## src/rtl/fifo_rr_write_arbiter.sv

```systemverilog
`default_nettype none
// =============================================================================
//  Module   : fifo_rr_write_arbiter
//  Purpose  : Round-robin, burst-bounded sharing of one FIFO write port among
//             NUM_REQ valid/ready producers, back-pressured by fifo_full.
//  Revision : 1.0  initial release
// =============================================================================
module fifo_rr_write_arbiter #(
    parameter int NUM_REQ   = 4,
    parameter int WIDTH     = 128,
    parameter int MAX_BURST = 4
) (
    input  logic                       clk,
    input  logic                       rst,
    input  logic [NUM_REQ-1:0]         req_valid,
    input  logic [NUM_REQ*WIDTH-1:0]   req_data,
    output logic [NUM_REQ-1:0]         req_ready,
    input  logic                       fifo_full,
    output logic                       fifo_write_en,
    output logic [WIDTH-1:0]           fifo_data_in,
    output logic [$clog2(NUM_REQ)-1:0] grant_id,
    output logic                       busy
);

    localparam int c_gw = $clog2(NUM_REQ);
    localparam int c_cw = $clog2(MAX_BURST + 1);
    localparam logic [c_gw-1:0] c_last_id   = c_gw'(NUM_REQ - 1);
    localparam logic [c_cw-1:0] c_last_beat = c_cw'(MAX_BURST - 1);

    typedef enum logic [0:0] {
        S_IDLE  = 1'b0,
        S_GRANT = 1'b1
    } state_t;

    state_t            r_state;
    logic [c_gw-1:0]   r_rr_ptr;
    logic [c_gw-1:0]   r_grant_id;
    logic [c_cw-1:0]   r_burst_cnt;

    logic [WIDTH-1:0]  w_data [NUM_REQ];
    logic              w_found;
    logic [c_gw-1:0]   w_pick;
    int                w_idx;
    logic              w_xfer;
    logic              w_release;
    logic [c_gw-1:0]   w_next_ptr;

    generate
        for (genvar gi = 0; gi < NUM_REQ; gi++) begin : g_unpack
            assign w_data[gi] = req_data[gi*WIDTH +: WIDTH];
        end
    endgenerate

    // Scan from the highest offset down so the closest valid index after
    // rr_ptr is the last one written.
    always_comb begin
        w_found = |req_valid;
        w_pick  = '0;
        w_idx   = 0;
        for (int k = NUM_REQ - 1; k >= 0; k--) begin
            w_idx = int'(r_rr_ptr) + k;
            if (w_idx >= NUM_REQ) begin
                w_idx = w_idx - NUM_REQ;
            end
            if (req_valid[w_idx]) begin
                w_pick = c_gw'(w_idx);
            end
        end
    end

    assign w_xfer     = (r_state == S_GRANT) && req_valid[r_grant_id] && !fifo_full;
    assign w_release  = !req_valid[r_grant_id] || (w_xfer && (r_burst_cnt == c_last_beat));
    assign w_next_ptr = (r_grant_id == c_last_id) ? '0 : r_grant_id + c_gw'(1);

    always_comb begin
        req_ready             = '0;
        req_ready[r_grant_id] = w_xfer;
    end

    assign fifo_write_en = w_xfer;
    assign fifo_data_in  = w_xfer ? w_data[r_grant_id] : '0;
    assign grant_id      = r_grant_id;
    assign busy          = (r_state == S_GRANT);

    always_ff @(posedge clk or negedge rst) begin
        if (!rst) begin
            r_state     <= S_IDLE;
            r_rr_ptr    <= '0;
            r_grant_id  <= '0;
            r_burst_cnt <= '0;
        end else begin
            case (r_state)
                S_IDLE: begin
                    if (w_found) begin
                        r_grant_id  <= w_pick;
                        r_burst_cnt <= '0;
                        r_state     <= S_GRANT;
                    end
                end
                S_GRANT: begin
                    if (w_release) begin
                        r_rr_ptr    <= w_next_ptr;
                        r_burst_cnt <= '0;
                        r_state     <= S_IDLE;
                    end else if (w_xfer) begin
                        r_burst_cnt <= r_burst_cnt + c_cw'(1);
                    end
                end
                default: r_state <= S_IDLE;
            endcase
        end
    end

endmodule
`default_nettype wire

```

## config.mk

```make
export PLATFORM = asap7
export DESIGN_NAME = fifo_rr_write_arbiter
export DESIGN_NICKNAME = d
export VERILOG_FILES = /design/src/rtl/fifo_rr_write_arbiter.sv
export SDC_FILE = /design/constraint.sdc
export NUM_CORES = 1
export LEC_CHECK = 0
export BUFFER_PORTS_ARGS = -buffer_cell BUFx4_ASAP7_75t_R
export CAP_MARGIN = 0
export CELL_PAD_IN_SITES_DETAIL_PLACEMENT = 1
export CELL_PAD_IN_SITES_GLOBAL_PLACEMENT = 2
export CORE_ASPECT_RATIO = 1.1
export CORE_UTILIZATION = 21
export CORNER = BC
export CTS_BUF_LIST = BUFx8_ASAP7_75t_R BUFx16f_ASAP7_75t_R
export DETAILED_ROUTE_END_ITERATION = 7
export PLACE_DENSITY = 0.89
export RECOVER_POWER = 25
export SLEW_MARGIN = 20
export SYNTH_ARGS = -nofsm -noshare
export SYNTH_HDL_FRONTEND = slang
export SYNTH_SLANG_ARGS = --single-unit
```

## constraint.sdc

```tcl
# times in ps, capacitances in fF
create_clock -name clk -period 376 [get_ports clk]
set_input_delay 18.8 -clock clk [delete_from_list [all_inputs] [get_ports clk]]
set_output_delay 18.8 -clock clk [all_outputs]
set_load 0.5 [all_outputs]
```

## asap7_excerpts/config.mk

```make
# Excerpt of asap7/config.mk
# The design's config.mk overrides what is set with ?=.
export DONT_USE_CELLS          = *x1p*_ASAP7* *xp*_ASAP7*
export DONT_USE_CELLS          += SDF* ICG*
export PLACE_DENSITY ?= 0.60
export MIN_ROUTING_LAYER       ?= M2
export MIN_CLK_ROUTING_LAYER   ?= M4
export MAX_ROUTING_LAYER       ?= M7
```

## asap7_excerpts/tech.lef

```lef
# Excerpt of asap7/lef/asap7_tech_1x_201209.lef
LAYER M2
  TYPE ROUTING ;
  DIRECTION HORIZONTAL ;
  WIDTH 0.018 ;
  PITCH 0.045 0.036 ;
END M2
LAYER M3
  TYPE ROUTING ;
  DIRECTION VERTICAL ;
  PITCH 0.036 ;
  WIDTH 0.018 ;
END M3
LAYER M4
  TYPE ROUTING ;
  DIRECTION HORIZONTAL ;
  PITCH 0.048 ;
  WIDTH 0.024 ;
END M4
LAYER M5
  TYPE ROUTING ;
  DIRECTION VERTICAL ;
  PITCH 0.048 ;
  WIDTH 0.024 ;
END M5
LAYER M6
  TYPE ROUTING ;
  DIRECTION HORIZONTAL ;
  PITCH 0.064 ;
  WIDTH 0.032 ;
END M6
LAYER M7
  TYPE ROUTING ;
  DIRECTION VERTICAL ;
  PITCH 0.064 ;
  WIDTH 0.032 ;
  TYPE ROUTING ;
  DIRECTION VERTICAL ;
END M7
# Excerpt of asap7/lef/asap7sc7p5t_28_R_1x_220121a.lef
SITE asap7sc7p5t
  CLASS CORE ;
  SIZE 0.054 BY 0.270 ;
END asap7sc7p5t
```

## asap7_excerpts/setRC.tcl

```tcl
# Excerpt of asap7/setRC.tcl
# Resistance in kohm and capacitance in fF, per um of wire. Final timing uses extracted values instead.
set_layer_rc -layer M2 -resistance 4.62311E-02 -capacitance 1.84542E-01
set_layer_rc -layer M3 -resistance 3.63251E-02 -capacitance 1.53955E-01
set_layer_rc -layer M4 -resistance 2.03083E-02 -capacitance 1.89434E-01
set_layer_rc -layer M5 -resistance 1.93005E-02 -capacitance 1.71593E-01
set_layer_rc -layer M6 -resistance 1.18619E-02 -capacitance 1.76146E-01
set_layer_rc -layer M7 -resistance 1.25311E-02 -capacitance 1.47030E-01
set_wire_rc -signal -resistance 3.23151E-02 -capacitance 1.73323E-01
set_wire_rc -clock -resistance 5.13971E-02 -capacitance 1.44549E-01
```

## asap7_excerpts/cells.lib

```liberty
/* Parts of the Liberty data used for synthesis and timing (excerpt, values as in the source).
   Cells: for some kinds of gate, the type with the most total area after synthesis of the first
   run. It also covers part of the worst setup path after layout of the first run. Delay tables are
   given for some arcs of that path. Of an arc's conditions, only those that set its delay on the
   path are kept. Units and nominal conditions, the same in each file, are given once. Everything
   else is left out. */
/* asap7/lib/NLDM/asap7sc7p5t_AO_RVT_FF_nldm_211120.lib.gz */
library (asap7sc7p5t_AO_RVT_FF_nldm_211120) {
  delay_model : table_lookup;
  capacitive_load_unit (1,ff);
  leakage_power_unit : "1pW";
  time_unit : "1ps";
  voltage_unit : "1V";
  nom_temperature : 0;
  nom_voltage : 0.77;
  operating_conditions (PVT_0P77V_0C) {
    process : 1;
    temperature : 0;
    voltage : 0.77;
  }
  lu_table_template (delay_template_7x7_x1) {
    variable_1 : input_net_transition;
    variable_2 : total_output_net_capacitance;
  }
  cell (AO21x1_ASAP7_75t_R) {
    area : 0.08748;
    leakage_power () {
      value : 82.0151;
    }
    pin (Y) {
      direction : output;
      function : "(A1 * A2) + (B)";
      timing () {
        related_pin : "B";
        timing_sense : positive_unate;
        timing_type : combinational;
        when : "(!A1 * A2)";
        cell_fall (delay_template_7x7_x1) {
          index_1 ("5, 10, 20, 40, 80, 160, 320");
          index_2 ("0.72, 1.44, 2.88, 5.76, 11.52, 23.04, 46.08");
          values ( \
            "14.9859, 17.1689, 20.9613, 27.8794, 41.2786, 67.9014, 121.083", \
            "16.1007, 18.2854, 22.0666, 28.9953, 42.4014, 69.0261, 122.209", \
            "18.1893, 20.3957, 24.1997, 31.1317, 44.5267, 71.1549, 124.335", \
            "21.4145, 23.7052, 27.5874, 34.5734, 48.0512, 74.688, 127.859", \
            "26.231, 28.6314, 32.6428, 39.769, 53.2913, 80.0352, 133.199", \
            "33.7709, 36.3984, 40.5847, 47.8101, 61.3779, 88.0961, 141.433", \
            "45.2899, 48.1824, 52.787, 60.49, 74.245, 101.124, 154.347" \
          );
        }
      }
    }
    pin (A1) {
      direction : input;
      capacitance : 0.620008;
      rise_capacitance : 0.620008;
      fall_capacitance : 0.611597;
    }
    pin (A2) {
      direction : input;
      capacitance : 0.634173;
      rise_capacitance : 0.634173;
      fall_capacitance : 0.634001;
    }
    pin (B) {
      direction : input;
      capacitance : 0.634463;
      rise_capacitance : 0.626818;
      fall_capacitance : 0.634463;
    }
  }
}
/* asap7/lib/NLDM/asap7sc7p5t_INVBUF_RVT_FF_nldm_220122.lib.gz */
library (asap7sc7p5t_INVBUF_RVT_FF_nldm_211120) {
  lu_table_template (delay_template_7x7_x1) {
    variable_1 : input_net_transition;
    variable_2 : total_output_net_capacitance;
  }
  cell (BUFx2_ASAP7_75t_R) {
    area : 0.0729;
    leakage_power () {
      value : 86.9786;
    }
    pin (Y) {
      direction : output;
      function : "A";
    }
    pin (A) {
      direction : input;
      capacitance : 0.577042;
      rise_capacitance : 0.577042;
      fall_capacitance : 0.576706;
    }
  }
  cell (BUFx3_ASAP7_75t_R) {
    area : 0.08748;
    pin (Y) {
      direction : output;
      function : "A";
      timing () {
        related_pin : "A";
        timing_sense : positive_unate;
        timing_type : combinational;
        cell_fall (delay_template_7x7_x1) {
          index_1 ("5, 10, 20, 40, 80, 160, 320");
          index_2 ("1.44, 2.88, 5.76, 11.52, 23.04, 46.08, 92.16");
          values ( \
            "12.1753, 13.7857, 16.5021, 21.2998, 30.376, 48.2728, 83.9723", \
            "13.7892, 15.4008, 18.1104, 22.91, 31.9999, 49.9048, 85.5989", \
            "16.8735, 18.4813, 21.196, 26.0084, 35.091, 52.977, 88.6855", \
            "21.4569, 23.1935, 26.0286, 30.9357, 40.0614, 57.9568, 93.6266", \
            "27.9178, 29.7985, 32.795, 37.8172, 47.0131, 64.9496, 100.498", \
            "36.7644, 38.8452, 42.1467, 47.4446, 56.6964, 74.5096, 110.114", \
            "49.6091, 51.953, 55.6697, 61.3955, 71.0156, 88.8578, 124.479" \
          );
        }
      }
    }
    pin (A) {
      direction : input;
      capacitance : 0.693513;
      rise_capacitance : 0.693366;
      fall_capacitance : 0.693513;
    }
  }
}
/* asap7/lib/NLDM/asap7sc7p5t_OA_RVT_FF_nldm_211120.lib.gz */
library (asap7sc7p5t_OA_RVT_FF_nldm_211120) {
  cell (OA211x2_ASAP7_75t_R) {
    area : 0.11664;
    leakage_power () {
      value : 109.87;
    }
    pin (Y) {
      direction : output;
      function : "(A1 * B * C) + (A2 * B * C)";
    }
    pin (A1) {
      direction : input;
      capacitance : 0.541166;
      rise_capacitance : 0.536639;
      fall_capacitance : 0.541166;
    }
    pin (A2) {
      direction : input;
      capacitance : 0.570419;
      rise_capacitance : 0.570067;
      fall_capacitance : 0.570419;
    }
    pin (B) {
      direction : input;
      capacitance : 0.437017;
      rise_capacitance : 0.437017;
      fall_capacitance : 0.430291;
    }
    pin (C) {
      direction : input;
      capacitance : 0.447261;
      rise_capacitance : 0.447261;
      fall_capacitance : 0.439142;
    }
  }
}
/* asap7/lib/NLDM/asap7sc7p5t_SIMPLE_RVT_FF_nldm_211120.lib.gz */
library (asap7sc7p5t_SIMPLE_RVT_FF_nldm_250407) {
  lu_table_template (delay_template_7x7) {
    variable_1 : input_net_transition;
    variable_2 : total_output_net_capacitance;
  }
  cell (AND2x2_ASAP7_75t_R) {
    area : 0.08748;
    cell_leakage_power : 91.3895;
    leakage_power () {
      value : 91.3895;
    }
    pin (Y) {
      direction : output;
      function : "(A * B)";
      timing () {
        related_pin : "A";
        timing_sense : positive_unate;
        timing_type : combinational;
        cell_fall (delay_template_7x7) {
          index_1 ("5, 10, 20, 40, 80, 160, 320");
          index_2 ("1.44, 2.88, 5.76, 11.52, 23.04, 46.08, 92.16");
          values ( \
            "14.7889, 17.0451, 20.8803, 27.86, 41.3652, 68.1907, 121.715", \
            "16.4898, 18.7461, 22.5859, 29.5735, 43.0813, 69.8785, 123.438", \
            "19.8157, 22.0731, 25.917, 32.9184, 46.4411, 73.2667, 126.787", \
            "25.0816, 27.4386, 31.3662, 38.4146, 51.9648, 78.7589, 132.277", \
            "32.54, 35.0937, 39.1746, 46.3279, 59.9448, 86.7175, 140.217", \
            "43.3031, 46.1448, 50.5439, 57.8752, 71.442, 98.2539, 151.8", \
            "59.4116, 62.6412, 67.507, 75.2738, 89.032, 115.719, 169.205" \
          );
        }
      }
    }
    pin (A) {
      direction : input;
      capacitance : 0.565527;
      rise_capacitance : 0.565527;
      fall_capacitance : 0.554236;
    }
    pin (B) {
      direction : input;
      capacitance : 0.577011;
      rise_capacitance : 0.576139;
      fall_capacitance : 0.577011;
    }
  }
  cell (OR2x2_ASAP7_75t_R) {
    area : 0.08748;
    cell_leakage_power : 106.799;
    leakage_power () {
      value : 106.799;
    }
    pin (Y) {
      direction : output;
      function : "(A) + (B)";
    }
    pin (A) {
      direction : input;
      capacitance : 0.574119;
      rise_capacitance : 0.561511;
      fall_capacitance : 0.574119;
    }
    pin (B) {
      direction : input;
      capacitance : 0.572042;
      rise_capacitance : 0.572042;
      fall_capacitance : 0.571471;
    }
  }
}
```

Use of the excerpt's cells after synthesis of the first run.
Instances and area: AO21x1 (count 266, total area 23.270 sq um); AND2x2 (count 260, total area 22.745 sq um); OA211x2 (count 128, total area 14.930 sq um); OR2x2 (count 131, total area 11.460 sq um); BUFx2 (count 91, total area 6.634 sq um); BUFx3 (count 1, total area 0.087 sq um); types not in the excerpt (20) (count 58, total area 8.573 sq um); total (count 935, total area 87.699 sq um).

Worst setup path after layout of the first run, arc by arc. With extracted wires. A load is pins plus wire; the timer also models wire resistance, so a delay can differ from the table's value at that load.

Path type: register to output. Clock arrival at the launching flip-flop: 31.9 ps.

Arc by arc: DFFASRHQNx1 (pins CLK -> QN, edges rise -> fall, wire delay to the input 0.0 ps, slew at the input 8.3 ps, fanout 1, load capacitance 0.72 fF, arc delay 37.6 ps, output arrival 69.5 ps); BUFx3 (pins A -> Y, edges fall -> fall, wire delay to the input 0.0 ps, slew at the input 14.1 ps, fanout 6, load capacitance 4.72 fF, arc delay 18.2 ps, output arrival 87.8 ps); BUFx2 (pins A -> Y, edges fall -> fall, wire delay to the input 0.3 ps, slew at the input 11.8 ps, fanout 1, load capacitance 2.70 fF, arc delay 17.4 ps, output arrival 105.5 ps); BUFx24 (pins A -> Y, edges fall -> fall, wire delay to the input 0.2 ps, slew at the input 10.3 ps, fanout 114, load capacitance 82.72 fF, arc delay 22.5 ps, output arrival 128.2 ps); BUFx24 (pins A -> Y, edges fall -> fall, wire delay to the input 2.6 ps, slew at the input 19.9 ps, fanout 146, load capacitance 102.70 fF, arc delay 25.8 ps, output arrival 156.6 ps); AND2x2 (pins A -> Y, edges fall -> fall, wire delay to the input 85.9 ps, slew at the input 270.2 ps, fanout 1, load capacitance 0.82 fF, arc delay 53.1 ps, output arrival 295.5 ps); AO21x1 (pins B -> Y, edges fall -> fall, wire delay to the input 0.1 ps, slew at the input 12.3 ps, fanout 1, load capacitance 0.81 fF, arc delay 16.8 ps, output arrival 312.5 ps); OR2x2 (pins B -> Y, edges fall -> fall, wire delay to the input 0.1 ps, slew at the input 9.9 ps, fanout 1, load capacitance 0.66 fF, arc delay 16.3 ps, output arrival 328.9 ps); OA211x2 (pins B -> Y, edges fall -> fall, wire delay to the input 0.1 ps, slew at the input 10.6 ps, fanout 1, load capacitance 0.68 fF, arc delay 25.8 ps, output arrival 354.7 ps); BUFx4 (pins A -> Y, edges fall -> fall, wire delay to the input 0.1 ps, slew at the input 13.3 ps, fanout 1, load capacitance 0.95 fF, arc delay 19.8 ps, output arrival 374.6 ps).

Arrival: 374.8 ps. Data required time: 357.2 ps. Slack: -17.6 ps.

==> results.py, run 1 <==
metrics = {
    "synthesis": {
        "synth_top_flop_cell": "DFFASRHQNx1",
        "synth-seq-cells": 8,
        "synthArstFlopShare_pct": 100.0,
        "synth_area_sq_um": 87.70,
        "syn_inst": 935,
        "synthTopCellsByArea": "AO21x1 (27%), AND2x2 (26%), OA211x2 (17%), OR2x2 (13%), BUFx2 (7.6%)",
        "ys_seq_area_share_pct": 3.458,
        "synth_area_per_cell_sq_um": 0.09380,
        "yosys.area.top_type_share_pct": 26.53,
        "yosysTopAreaCell": "AO21x1",
        "ys_types": 26,
        "yosysWarningCount": 1,
    },
    "die": {
        "rows": 79,
        "pin_count": 655,
        "fp.coreArea_sq_um": 414.7,
        "die_h_um": 23.43,
        "dieArea_sq_um": 503.4,
        "die_x_um": 21.48,
        "initial_utilization_pct": 21.15,
    },
    "critical_path": {
        "ff2ff_setup_slack_ps": 158,
        "startpoint_type": "flop",
        "reg2reg_from": "grant_id[1]",
        "rr_endpoint": "r_rr_ptr[1]",
        "cp.arrival_ps": 375,
        "crit_fanout": 146,
        "critical_path_class": "reg -> out",
        "critPathRequiredTime_ps": 357,
        "r2r_cells": 5,
        "endpoint_kind": "primary output",
    },
    "route": {
        "drt-m2-wl_um": 1486,
        "ant_nets": 0,
        "wl_m3_um": 1772,
        "first_pass_iters": 4,
        "wl_m4_um": 827,
        "wl_per_cell_um": 2.785,
        "vias_per_cell": 6.733,
        "vias": 11298,
        "drt-total-wl_um": 4674,
        "drc": 0,
        "drtIter0Drc": 151,
    },
    "power": {
        "ir_drop_mv": 8.754,
        "seqPwrFrac_pct": 2.6,
        "power.total_mw": 2.389,
        "power_leakage_nw": 122.3,
        "p_int_mw": 1.488,
        "power_frac_clock_pct": 2.0,
        "switching_power_mw": 0.9010,
        "power.density_mw_per_mm2": 15470,
        "swShare_pct": 37.71,
        "combPwrFrac_pct": 95.4,
    },
    "clock_tree": {
        "cts_made_buffers": 3,
        "clk_path_buf_depth": 2,
        "path_clk_slew_ps": 8,
        "cts.sinks": 8,
        "cts_tree": "done",
        "htreeDepth": 1,
        "clockRootBuffer": "BUFx8",
        "insertion_delay_ps": 32,
    },
    "placement": {
        "hpwl_um": 3894,
        "dp_cells": 1669,
        "place.port_buffers": 654,
        "globalplace.congestion": 0.5901,
    },
    "sta": {
        "finClkSkew_ps": 1.149,
        "grt_setup_unrepaired": "no",
        "hold_viol": 0,
        "setup_ws_ps": -17.57,
        "fin_crit_ps": 393.6,
        "fin_crit_sh_pct": 104.7,
        "timing.setup.tns_ps": -213.0,
        "whs_ps": 7.704,
        "slew_violations": 0,
        "finalSetupViolCount": 19,
        "worst_pin_slew_ps": 281.7,
        "relSlewSlack_pct": 11.98,
        "timing.fmax_mhz": 2541,
    },
    "outcome": {
        "violations": "setup timing",
        "outcome": "finished, violations left",
    },
    "grt": {
        "grt_pass1_vias": 11167,
        "grt-ovfl-total": 0,
        "grt_pass1_wl_um": 6732,
        "grt_max_degree": 260,
        "grt_usage_pct": 10.66,
    },
    "final_layout": {
        "area_growth_pct": 76.11,
        "final_cell_mix": "BUFx4 (654), AO21x1 (266), AND2x2 (260), OR2x2 (131), OA211x2 (128)",
        "fin_nets": 2041,
        "layout.cells.non_filler": 1678,
        "final_common_cell": "BUFx4",
        "fillers": 2816,
        "diodes": 0,
        "layout-drive-gt1-share_pct": 79.28,
    },
    "flow_run": {
        "cap_violations": 0,
    },
    "hold_path": {
        "hold_class": "in -> async",
    },
}
[per-layer routing]
layer  part of all wire (%)  global-route usage [%]  vias to the layer above
M1                        -                       -                     4411
M2                       32                   20.76                     5524
M3                       38                   17.65                      949
M4                       18                   7.573                      412
M5                       13                   7.494                        2
M6                        0                       0                        0
M7                        0                       0                        -
[metrics by stage]
| step | utilization [%] | area, sq um | worst slack, ps |
|---|---|---|---|
| after floorplan | - | 88.00 | 164.5 |
| after global placement | 36.94 | 153.2 | 63.99 |
| after detailed placement | 36.94 | 153.2 | 60.92 |
| after CTS | 37.12 | 153.9 | 27.46 |
| after global routing | 37.25 | 154.4 | 6.954 |
| final | 37.25 | 154.4 | -17.57 |
[power groups by stage]
stage          clock (mW)  combinational (mW)  sequential, mW
6_report           0.0489                2.28          0.0619
5_1_grt            0.0505                2.35          0.0636
4_1_cts            0.0489                2.22          0.0676
3_5_place_dp            0                2.22          0.0682
3_3_place_gp            0                2.22          0.0672
2_1_floorplan           0                1.68          0.0596
[what timing repair did]
action | in CTS | in global routing
endpoints found under the setup margin | 0 | 11
resized for setup | 0 | 0
hold buffers | 3 | 0
setup buffers | 0 | 2
endpoints found under the hold margin | 8 | 0
[cell type report]
type / count / area, sq um / area share, %
multi-input combinational: 813 / 75.83 / 49.10
inverter: 12 / 0.5249 / 0.3398
clock buffer: 3 / 0.5249 / 0.3398
tie: 8 / 0.3499 / 0.2266
tap: 158 / 4.607 / 2.983
timing repair buffer: 676 / 69.58 / 45.05
sequential: 8 / 3.033 / 1.964
[sequential cells by signal (all words and copies together), names as in the netlist]
name / cells
busy: 1
r_burst_cnt: 3
r_rr_ptr: 2
grant_id: 2
[cell usage after synthesis, types with 3 or more instances]
cell           n
AO21x1       266
DFFASRHQNx1    8
AO221x1        4
BUFx6f         7
AND3x1         4
BUFx2         91
OAI21x1        3
OA211x2      128
OR2x2        131
AND2x2       260
INVx1         12
NOR2x1         3
[worst max-delay path by stage]
stage,startpoint,endpoint
after global placement,grant_id[0],fifo_data_in[55]
after CTS,grant_id[0],fifo_data_in[55]
after detailed placement,grant_id[0],fifo_data_in[55]
after floorplan,grant_id[0],fifo_data_in[11]
final,grant_id[0],fifo_data_in[4]
after global routing,grant_id[0],fifo_data_in[55]
[critical path, stage by stage (launching register included)]
cell         delay (ps)
DFFASRHQNx1          38
BUFx3                18
BUFx2                17
BUFx24               23
BUFx24               26
AND2x2               53
AO21x1               17
OR2x2                16
OA211x2              26
BUFx4                20
[cells by family after synthesis]
group | synth area share (%)
AO/OA/AOI/OAI | 45.80
AND/OR/NAND/NOR | 40.48
buffers and inverters | 10.02
flip-flops | 3.458
XOR/XNOR | 0.1829
other | 0.04988
No activity file was read; power rests on OpenSTA's default activity.
==> run 2, diff against run 1 <==
- RECOVER_POWER: 25 -> 100
- SLEW_MARGIN: 20 -> default
==> run 2 against run 1 <==
The run now ends clean; final area shrank 0.30%; combinational power about the same; clock skew decreased by 0.34 ps; via count decreased by 0.27%; cell count fell by 0.12%; clock-buffer cell count unchanged; wire length barely moved; power decreased by 0.40%; non-clock buffer count decreased by 2; hold slack worse by 0.064 ps; die area unchanged; sequential power grew 0.6%; largest power group unchanged.
==> results.py, run 2 (synthesized netlist as in run 1, its figures left out) <==
metrics = {
    "sta": {
        "finClkSkew_ps": 0.8139,
        "worst_pin_slew_ps": 299.4,
        "slew_violations": 0,
        "grt_setup_unrepaired": "no",
        "relSlewSlack_pct": 6.431,
        "finalSetupViolCount": 0,
        "hold_viol": 0,
        "timing.setup.tns_ps": 0,
        "fin_crit_ps": 365.9,
        "timing.fmax_mhz": 2733,
        "fin_crit_sh_pct": 97.32,
    },
    "route": {
        "drt-m2-wl_um": 1488,
        "vias": 11268,
        "drtIter0Drc": 150,
        "wl_per_cell_um": 2.789,
        "drt-total-wl_um": 4675,
        "wl_m4_um": 831,
        "wl_m3_um": 1766,
        "ant_nets": 0,
        "drc": 0,
        "first_pass_iters": 4,
        "vias_per_cell": 6.723,
    },
    "clock_tree": {
        "clockRootBuffer": "BUFx8",
        "htreeDepth": 1,
        "insertion_delay_ps": 32,
        "cts_resized": 0,
        "cts_tree": "done",
        "path_clk_slew_ps": 8,
        "clk_path_buf_depth": 2,
        "cts.sinks": 8,
        "cts_made_buffers": 3,
    },
    "final_layout": {
        "top_register": "r_burst_cnt",
        "fin_nets": 2039,
        "area_growth_pct": 75.58,
        "final_cell_mix": "BUFx4 (654), AO21x1 (266), AND2x2 (260), OR2x2 (131), OA211x2 (128)",
        "diodes": 0,
        "largest_reg_flops": 3,
        "final_common_cell": "BUFx4",
        "postLayoutCoreUtil_pct": 37.13,
        "layout-drive-gt1-share_pct": 79.25,
    },
    "power": {
        "seqPwrFrac_pct": 2.6,
        "swShare_pct": 37.75,
        "combPwrFrac_pct": 95.3,
        "p_int_mw": 1.482,
        "power_frac_clock_pct": 2.0,
        "power.density_mw_per_mm2": 15460,
        "power_leakage_nw": 121.7,
        "switching_power_mw": 0.8984,
        "ir_drop_mv": 8.647,
    },
    "die": {
        "die_h_um": 23.43,
        "fp.coreArea_sq_um": 414.7,
        "pin_count": 655,
        "dieArea_sq_um": 503.4,
        "die_x_um": 21.48,
        "rows": 79,
        "initial_utilization_pct": 21.15,
    },
    "grt": {
        "grt-ovfl-total": 0,
        "grt_pass1_vias": 11167,
        "grt_pass1_wl_um": 6732,
        "grt_usage_pct": 10.66,
        "grt_max_degree": 260,
    },
    "placement": {
        "globalplace.congestion": 0.5901,
        "place.port_buffers": 654,
        "hpwl_um": 3894,
    },
    "hold_path": {
        "hold_class": "in -> async",
    },
    "outcome": {
        "outcome": "finished clean",
    },
    "flow_run": {
        "cap_violations": 0,
    },
    "critical_path": {
        "startpoint_type": "flop",
        "critPathRequiredTime_ps": 357,
        "cp.arrival_ps": 347,
        "crit_fanout": 68,
        "endpoint_kind": "primary output",
        "critical_path_class": "reg -> out",
    },
}
==> run 2: changes by cell type in the layout (fill, tap and decap cells not counted), sizes merged <==
cell  previous run  this run
BUF            679       677
==> run 2: final timing paths <==
path	from	endpoint	slack, ps	depth (start not counted)
worst max-delay path	grant_id[0]	fifo_data_in[55]	10	8
worst min-delay path	rst	busy	8	3
worst max register to register	grant_id[1]	r_rr_ptr[1]	158	5
worst min register to register	r_burst_cnt[2]	r_burst_cnt[2]	51	2
max in group asynchronous	rst	r_burst_cnt[1]	338	4
min in group clk	req_valid[2]	grant_id[1]	23	4
==> run 2: critical path, stage by stage (launching register included) <==
cell	delay [ps]
DFFASRHQNx1	41
BUFx6f	17
INVx1	15
AO21x1	19
AO22x2	25
AND2x4	29
BUFx6f	39
OA211x2	48
BUFx4	20
==> run 2: timing repair <==
item / in CTS / in global routing
setup buffers: 0 / 1
hold endpoints to repair: 8 / 0
hold buffers: 3 / 0
endpoints found under the setup margin: 0 / 23
==> run 2: routing by layer <==
layer / vias up / part of all wire, % / global-route usage, %
M6: 0 / 0 / 0
M4: 408 / 18 / 7.573
M3: 964 / 38 / 17.65
M2: 5487 / 32 / 20.76
M7: - / 0 / 0
M1: 4407 / - / -
M5: 2 / 13 / 7.494
==> run 2: layout make-up <==
| class | count | area, sq um |
|---|---|---|
| well taps | 158 | 4.607 |
| multi-input cells | 813 | 75.83 |
| fillers | 2814 | 260.7 |
| tie cells | 8 | 0.3499 |
| flip-flops and latches | 8 | 3.033 |
| repair buffers | 674 | 69.11 |
| inverters | 12 | 0.5249 |
| clock buffers | 3 | 0.5249 |
==> run 2: power groups by stage <==
stage | registers, mW | logic (mW) | clock network (mW)
final | 0.0623 | 2.27 | 0.0484
after global routing | 0.0641 | 2.37 | 0.0505
after CTS | 0.0676 | 2.22 | 0.0489
after detailed placement | 0.0682 | 2.22 | 0
after global placement | 0.0672 | 2.22 | 0
after floorplan | 0.0596 | 1.68 | 0
==> run 2: metrics by stage <==
step	instances	power (mW)	setup slack, ps	hold WS (ps)	instance area [sq um]
floorplan	942	1.743	164.5	1.897	88.00
global placement	1669	2.282	63.99	26.38	153.2
detailed placement	1669	2.287	60.92	26.70	153.2
CTS	1675	2.340	27.46	6.451	153.9
global route	1676	2.486	4.705	7.560	154.0
finish	1676	2.380	10.07	7.640	154.0
==> run 3, diff against run 2 <==
==> constraint.sdc (replaced) <==
# times in ps, capacitances in fF
create_clock -name clk -period 376 [get_ports clk]
set_input_delay 18.8 -clock clk [delete_from_list [all_inputs] [get_ports clk]]
set_output_delay 18.8 -clock clk [all_outputs]
set_load 2 [all_outputs]
==> run 3 against run 2 <==
Power is 3.0% higher; hold slack got worse by 0.13 ps; global-route usage hardly changed; critical endpoint is now fifo_data_in[11].
==> results.py, run 3 (synthesized netlist as in run 1, its figures left out) <==
metrics = {
    "outcome": {
        "outcome": "finished clean",
    },
    "clock_tree": {
        "hold_buffers": 3,
        "clk_path_buf_depth": 2,
        "htreeDepth": 1,
        "cts.sinks": 8,
        "path_clk_slew_ps": 8,
        "clockRootBuffer": "BUFx8",
        "cts_made_buffers": 3,
        "cts_setup_buffers": 0,
        "insertion_delay_ps": 32,
        "cts_tree": "done",
        "cts_resized": 0,
    },
    "grt": {
        "grt_usage_pct": 10.66,
        "grt_pass1_vias": 11212,
        "grt_pass1_wl_um": 6715,
        "grt-ovfl-total": 0,
        "grt_max_degree": 136,
    },
    "sta": {
        "hold_viol": 0,
        "timing.fmax_mhz": 2676,
        "fin_crit_ps": 373.7,
        "worst_pin_slew_ps": 317.1,
        "whs_ps": 7.511,
        "setup_ws_ps": 2.323,
        "relSlewSlack_pct": 0.8948,
        "timing.setup.tns_ps": 0,
        "grt_setup_unrepaired": "no",
        "finalSetupViolCount": 0,
        "finClkSkew_ps": 1.062,
        "fin_crit_sh_pct": 99.38,
        "slew_violations": 0,
    },
    "critical_path": {
        "critPathRequiredTime_ps": 357,
        "cp_top_family": "simple AND/OR/NAND/NOR gates",
        "max_stage_delay_ps": 60,
        "slowest_stage": "DFFASRHQNx1",
        "startpoint_type": "flop",
        "endpoint_kind": "primary output",
        "crit_buf_inv": 2,
        "crit_path_start": "grant_id[0]",
        "r2r_cells": 6,
        "cp.arrival_ps": 355,
        "ff2ff_setup_slack_ps": 142,
        "rr_endpoint": "r_rr_ptr[1]",
        "reg2reg_from": "grant_id[1]",
        "crit_fanout": 135,
        "crit_chain": "BUFx6f -> AND2x2 -> AO21x1 -> OR2x2 -> OA211x2 -> BUFx4",
        "critical_path_class": "reg -> out",
    },
    "die": {
        "pin_count": 655,
        "die_h_um": 23.43,
        "die_x_um": 21.48,
        "initial_utilization_pct": 21.15,
        "rows": 79,
        "fp.coreArea_sq_um": 414.7,
        "dieArea_sq_um": 503.4,
    },
    "route": {
        "drc": 0,
        "wl_per_cell_um": 2.791,
        "drt-m2-wl_um": 1393,
        "first_pass_iters": 4,
        "wl_m3_um": 1845,
        "drt-total-wl_um": 4670,
        "vias": 11413,
        "drtIter0Drc": 235,
        "vias_per_cell": 6.822,
        "wl_m4_um": 869,
        "ant_nets": 0,
    },
    "hold_path": {
        "hold_class": "in -> async",
    },
    "placement": {
        "pre_cts_ws_ps": 75.32,
        "globalplace.congestion": 0.5957,
        "place.port_buffers": 654,
        "hpwl_um": 3878,
        "dp_cells": 1667,
    },
    "final_layout": {
        "top_register": "r_burst_cnt",
        "layout.cells.non_filler": 1673,
        "fin_nets": 2036,
        "largest_reg_flops": 3,
        "diodes": 0,
        "final_cell_mix": "BUFx4 (654), AO21x1 (266), AND2x2 (260), OR2x2 (131), OA211x2 (128)",
        "layout-drive-gt1-share_pct": 79.34,
        "final_common_cell": "BUFx4",
        "area_growth_pct": 74.83,
    },
    "power": {
        "power.density_mw_per_mm2": 15990,
        "combPwrFrac_pct": 95.3,
        "switching_power_mw": 0.9712,
        "power_frac_clock_pct": 2.0,
        "power_leakage_nw": 120.9,
        "power.total_mw": 2.452,
        "seqPwrFrac_pct": 2.7,
        "p_int_mw": 1.480,
        "swShare_pct": 39.61,
        "ir_drop_mv": 4.874,
    },
    "flow_run": {
        "cap_violations": 0,
    },
}
==> run 3: cell types whose count changed in the layout (fill, tap and decap cells not counted) <==
| cell | before | now |
|---|---|---|
| BUFx24 | 1 | 0 |
| BUFx2 | 6 | 8 |
| BUFx6f | 6 | 5 |
| INVx3 | 0 | 1 |
| INVx2 | 0 | 1 |
| BUFx3 | 7 | 4 |
| INVx1 | 12 | 10 |
==> run 3: worst reg2reg max path, stage delays in order, from the launching register on <==
cell and delay, ps:
DFFASRHQNx1 55, INVx2 12, BUFx2 65, AOI211x1 36, OA31x2 26, NAND2x1 12
OA21x2 16
==> run 3: area by class of cell <==
type	instances	area, sq um
inverter	12	0.5686
fill	2782	261.3
tap	158	4.607
timing repair buffer	671	68.41
multi-input combinational	813	75.83
tie	8	0.3499
clock buffer	3	0.5249
sequential	8	3.033
==> run 3: per-stage QoR <==
step                      instance area, sq um  util, %
after floorplan                          88.00        -
after global placement                   152.8    36.84
after detailed placement                 152.8    36.84
after CTS                                153.5    37.02
after global routing                     153.3    36.98
final                                    153.3    36.98
==> run 3: routing by layer <==
metal / GRT usage (%) / vias to the layer above
M1: - / 4401
M2: 19.55 / 5640
M3: 18.22 / 964
M4: 8.366 / 404
M5: 7.288 / 4
M6: 0 / 0
M7: 0 / -
==> run 3: how the worst max path moves through the flow <==
stage	slack (ps)	cells past startpoint	to
3_3_place_gp	81	7	fifo_data_in[55]
4_1_cts	41	7	fifo_data_in[55]
5_1_grt	9	7	fifo_data_in[55]
2_1_floorplan	161	8	fifo_data_in[11]
3_5_place_dp	75	7	fifo_data_in[55]
6_report	2	6	fifo_data_in[11]
==> run 3: power groups by stage <==
| stage | registers [mW] | clock network (mW) | logic (mW) |
|---|---|---|---|
| floorplan | 0.0596 | 0 | 1.76 |
| global placement | 0.0669 | 0 | 2.27 |
| detailed placement | 0.0677 | 0 | 2.28 |
| CTS | 0.0672 | 0.0487 | 2.29 |
| global route | 0.0682 | 0.0502 | 2.41 |
| finish | 0.0670 | 0.0488 | 2.34 |
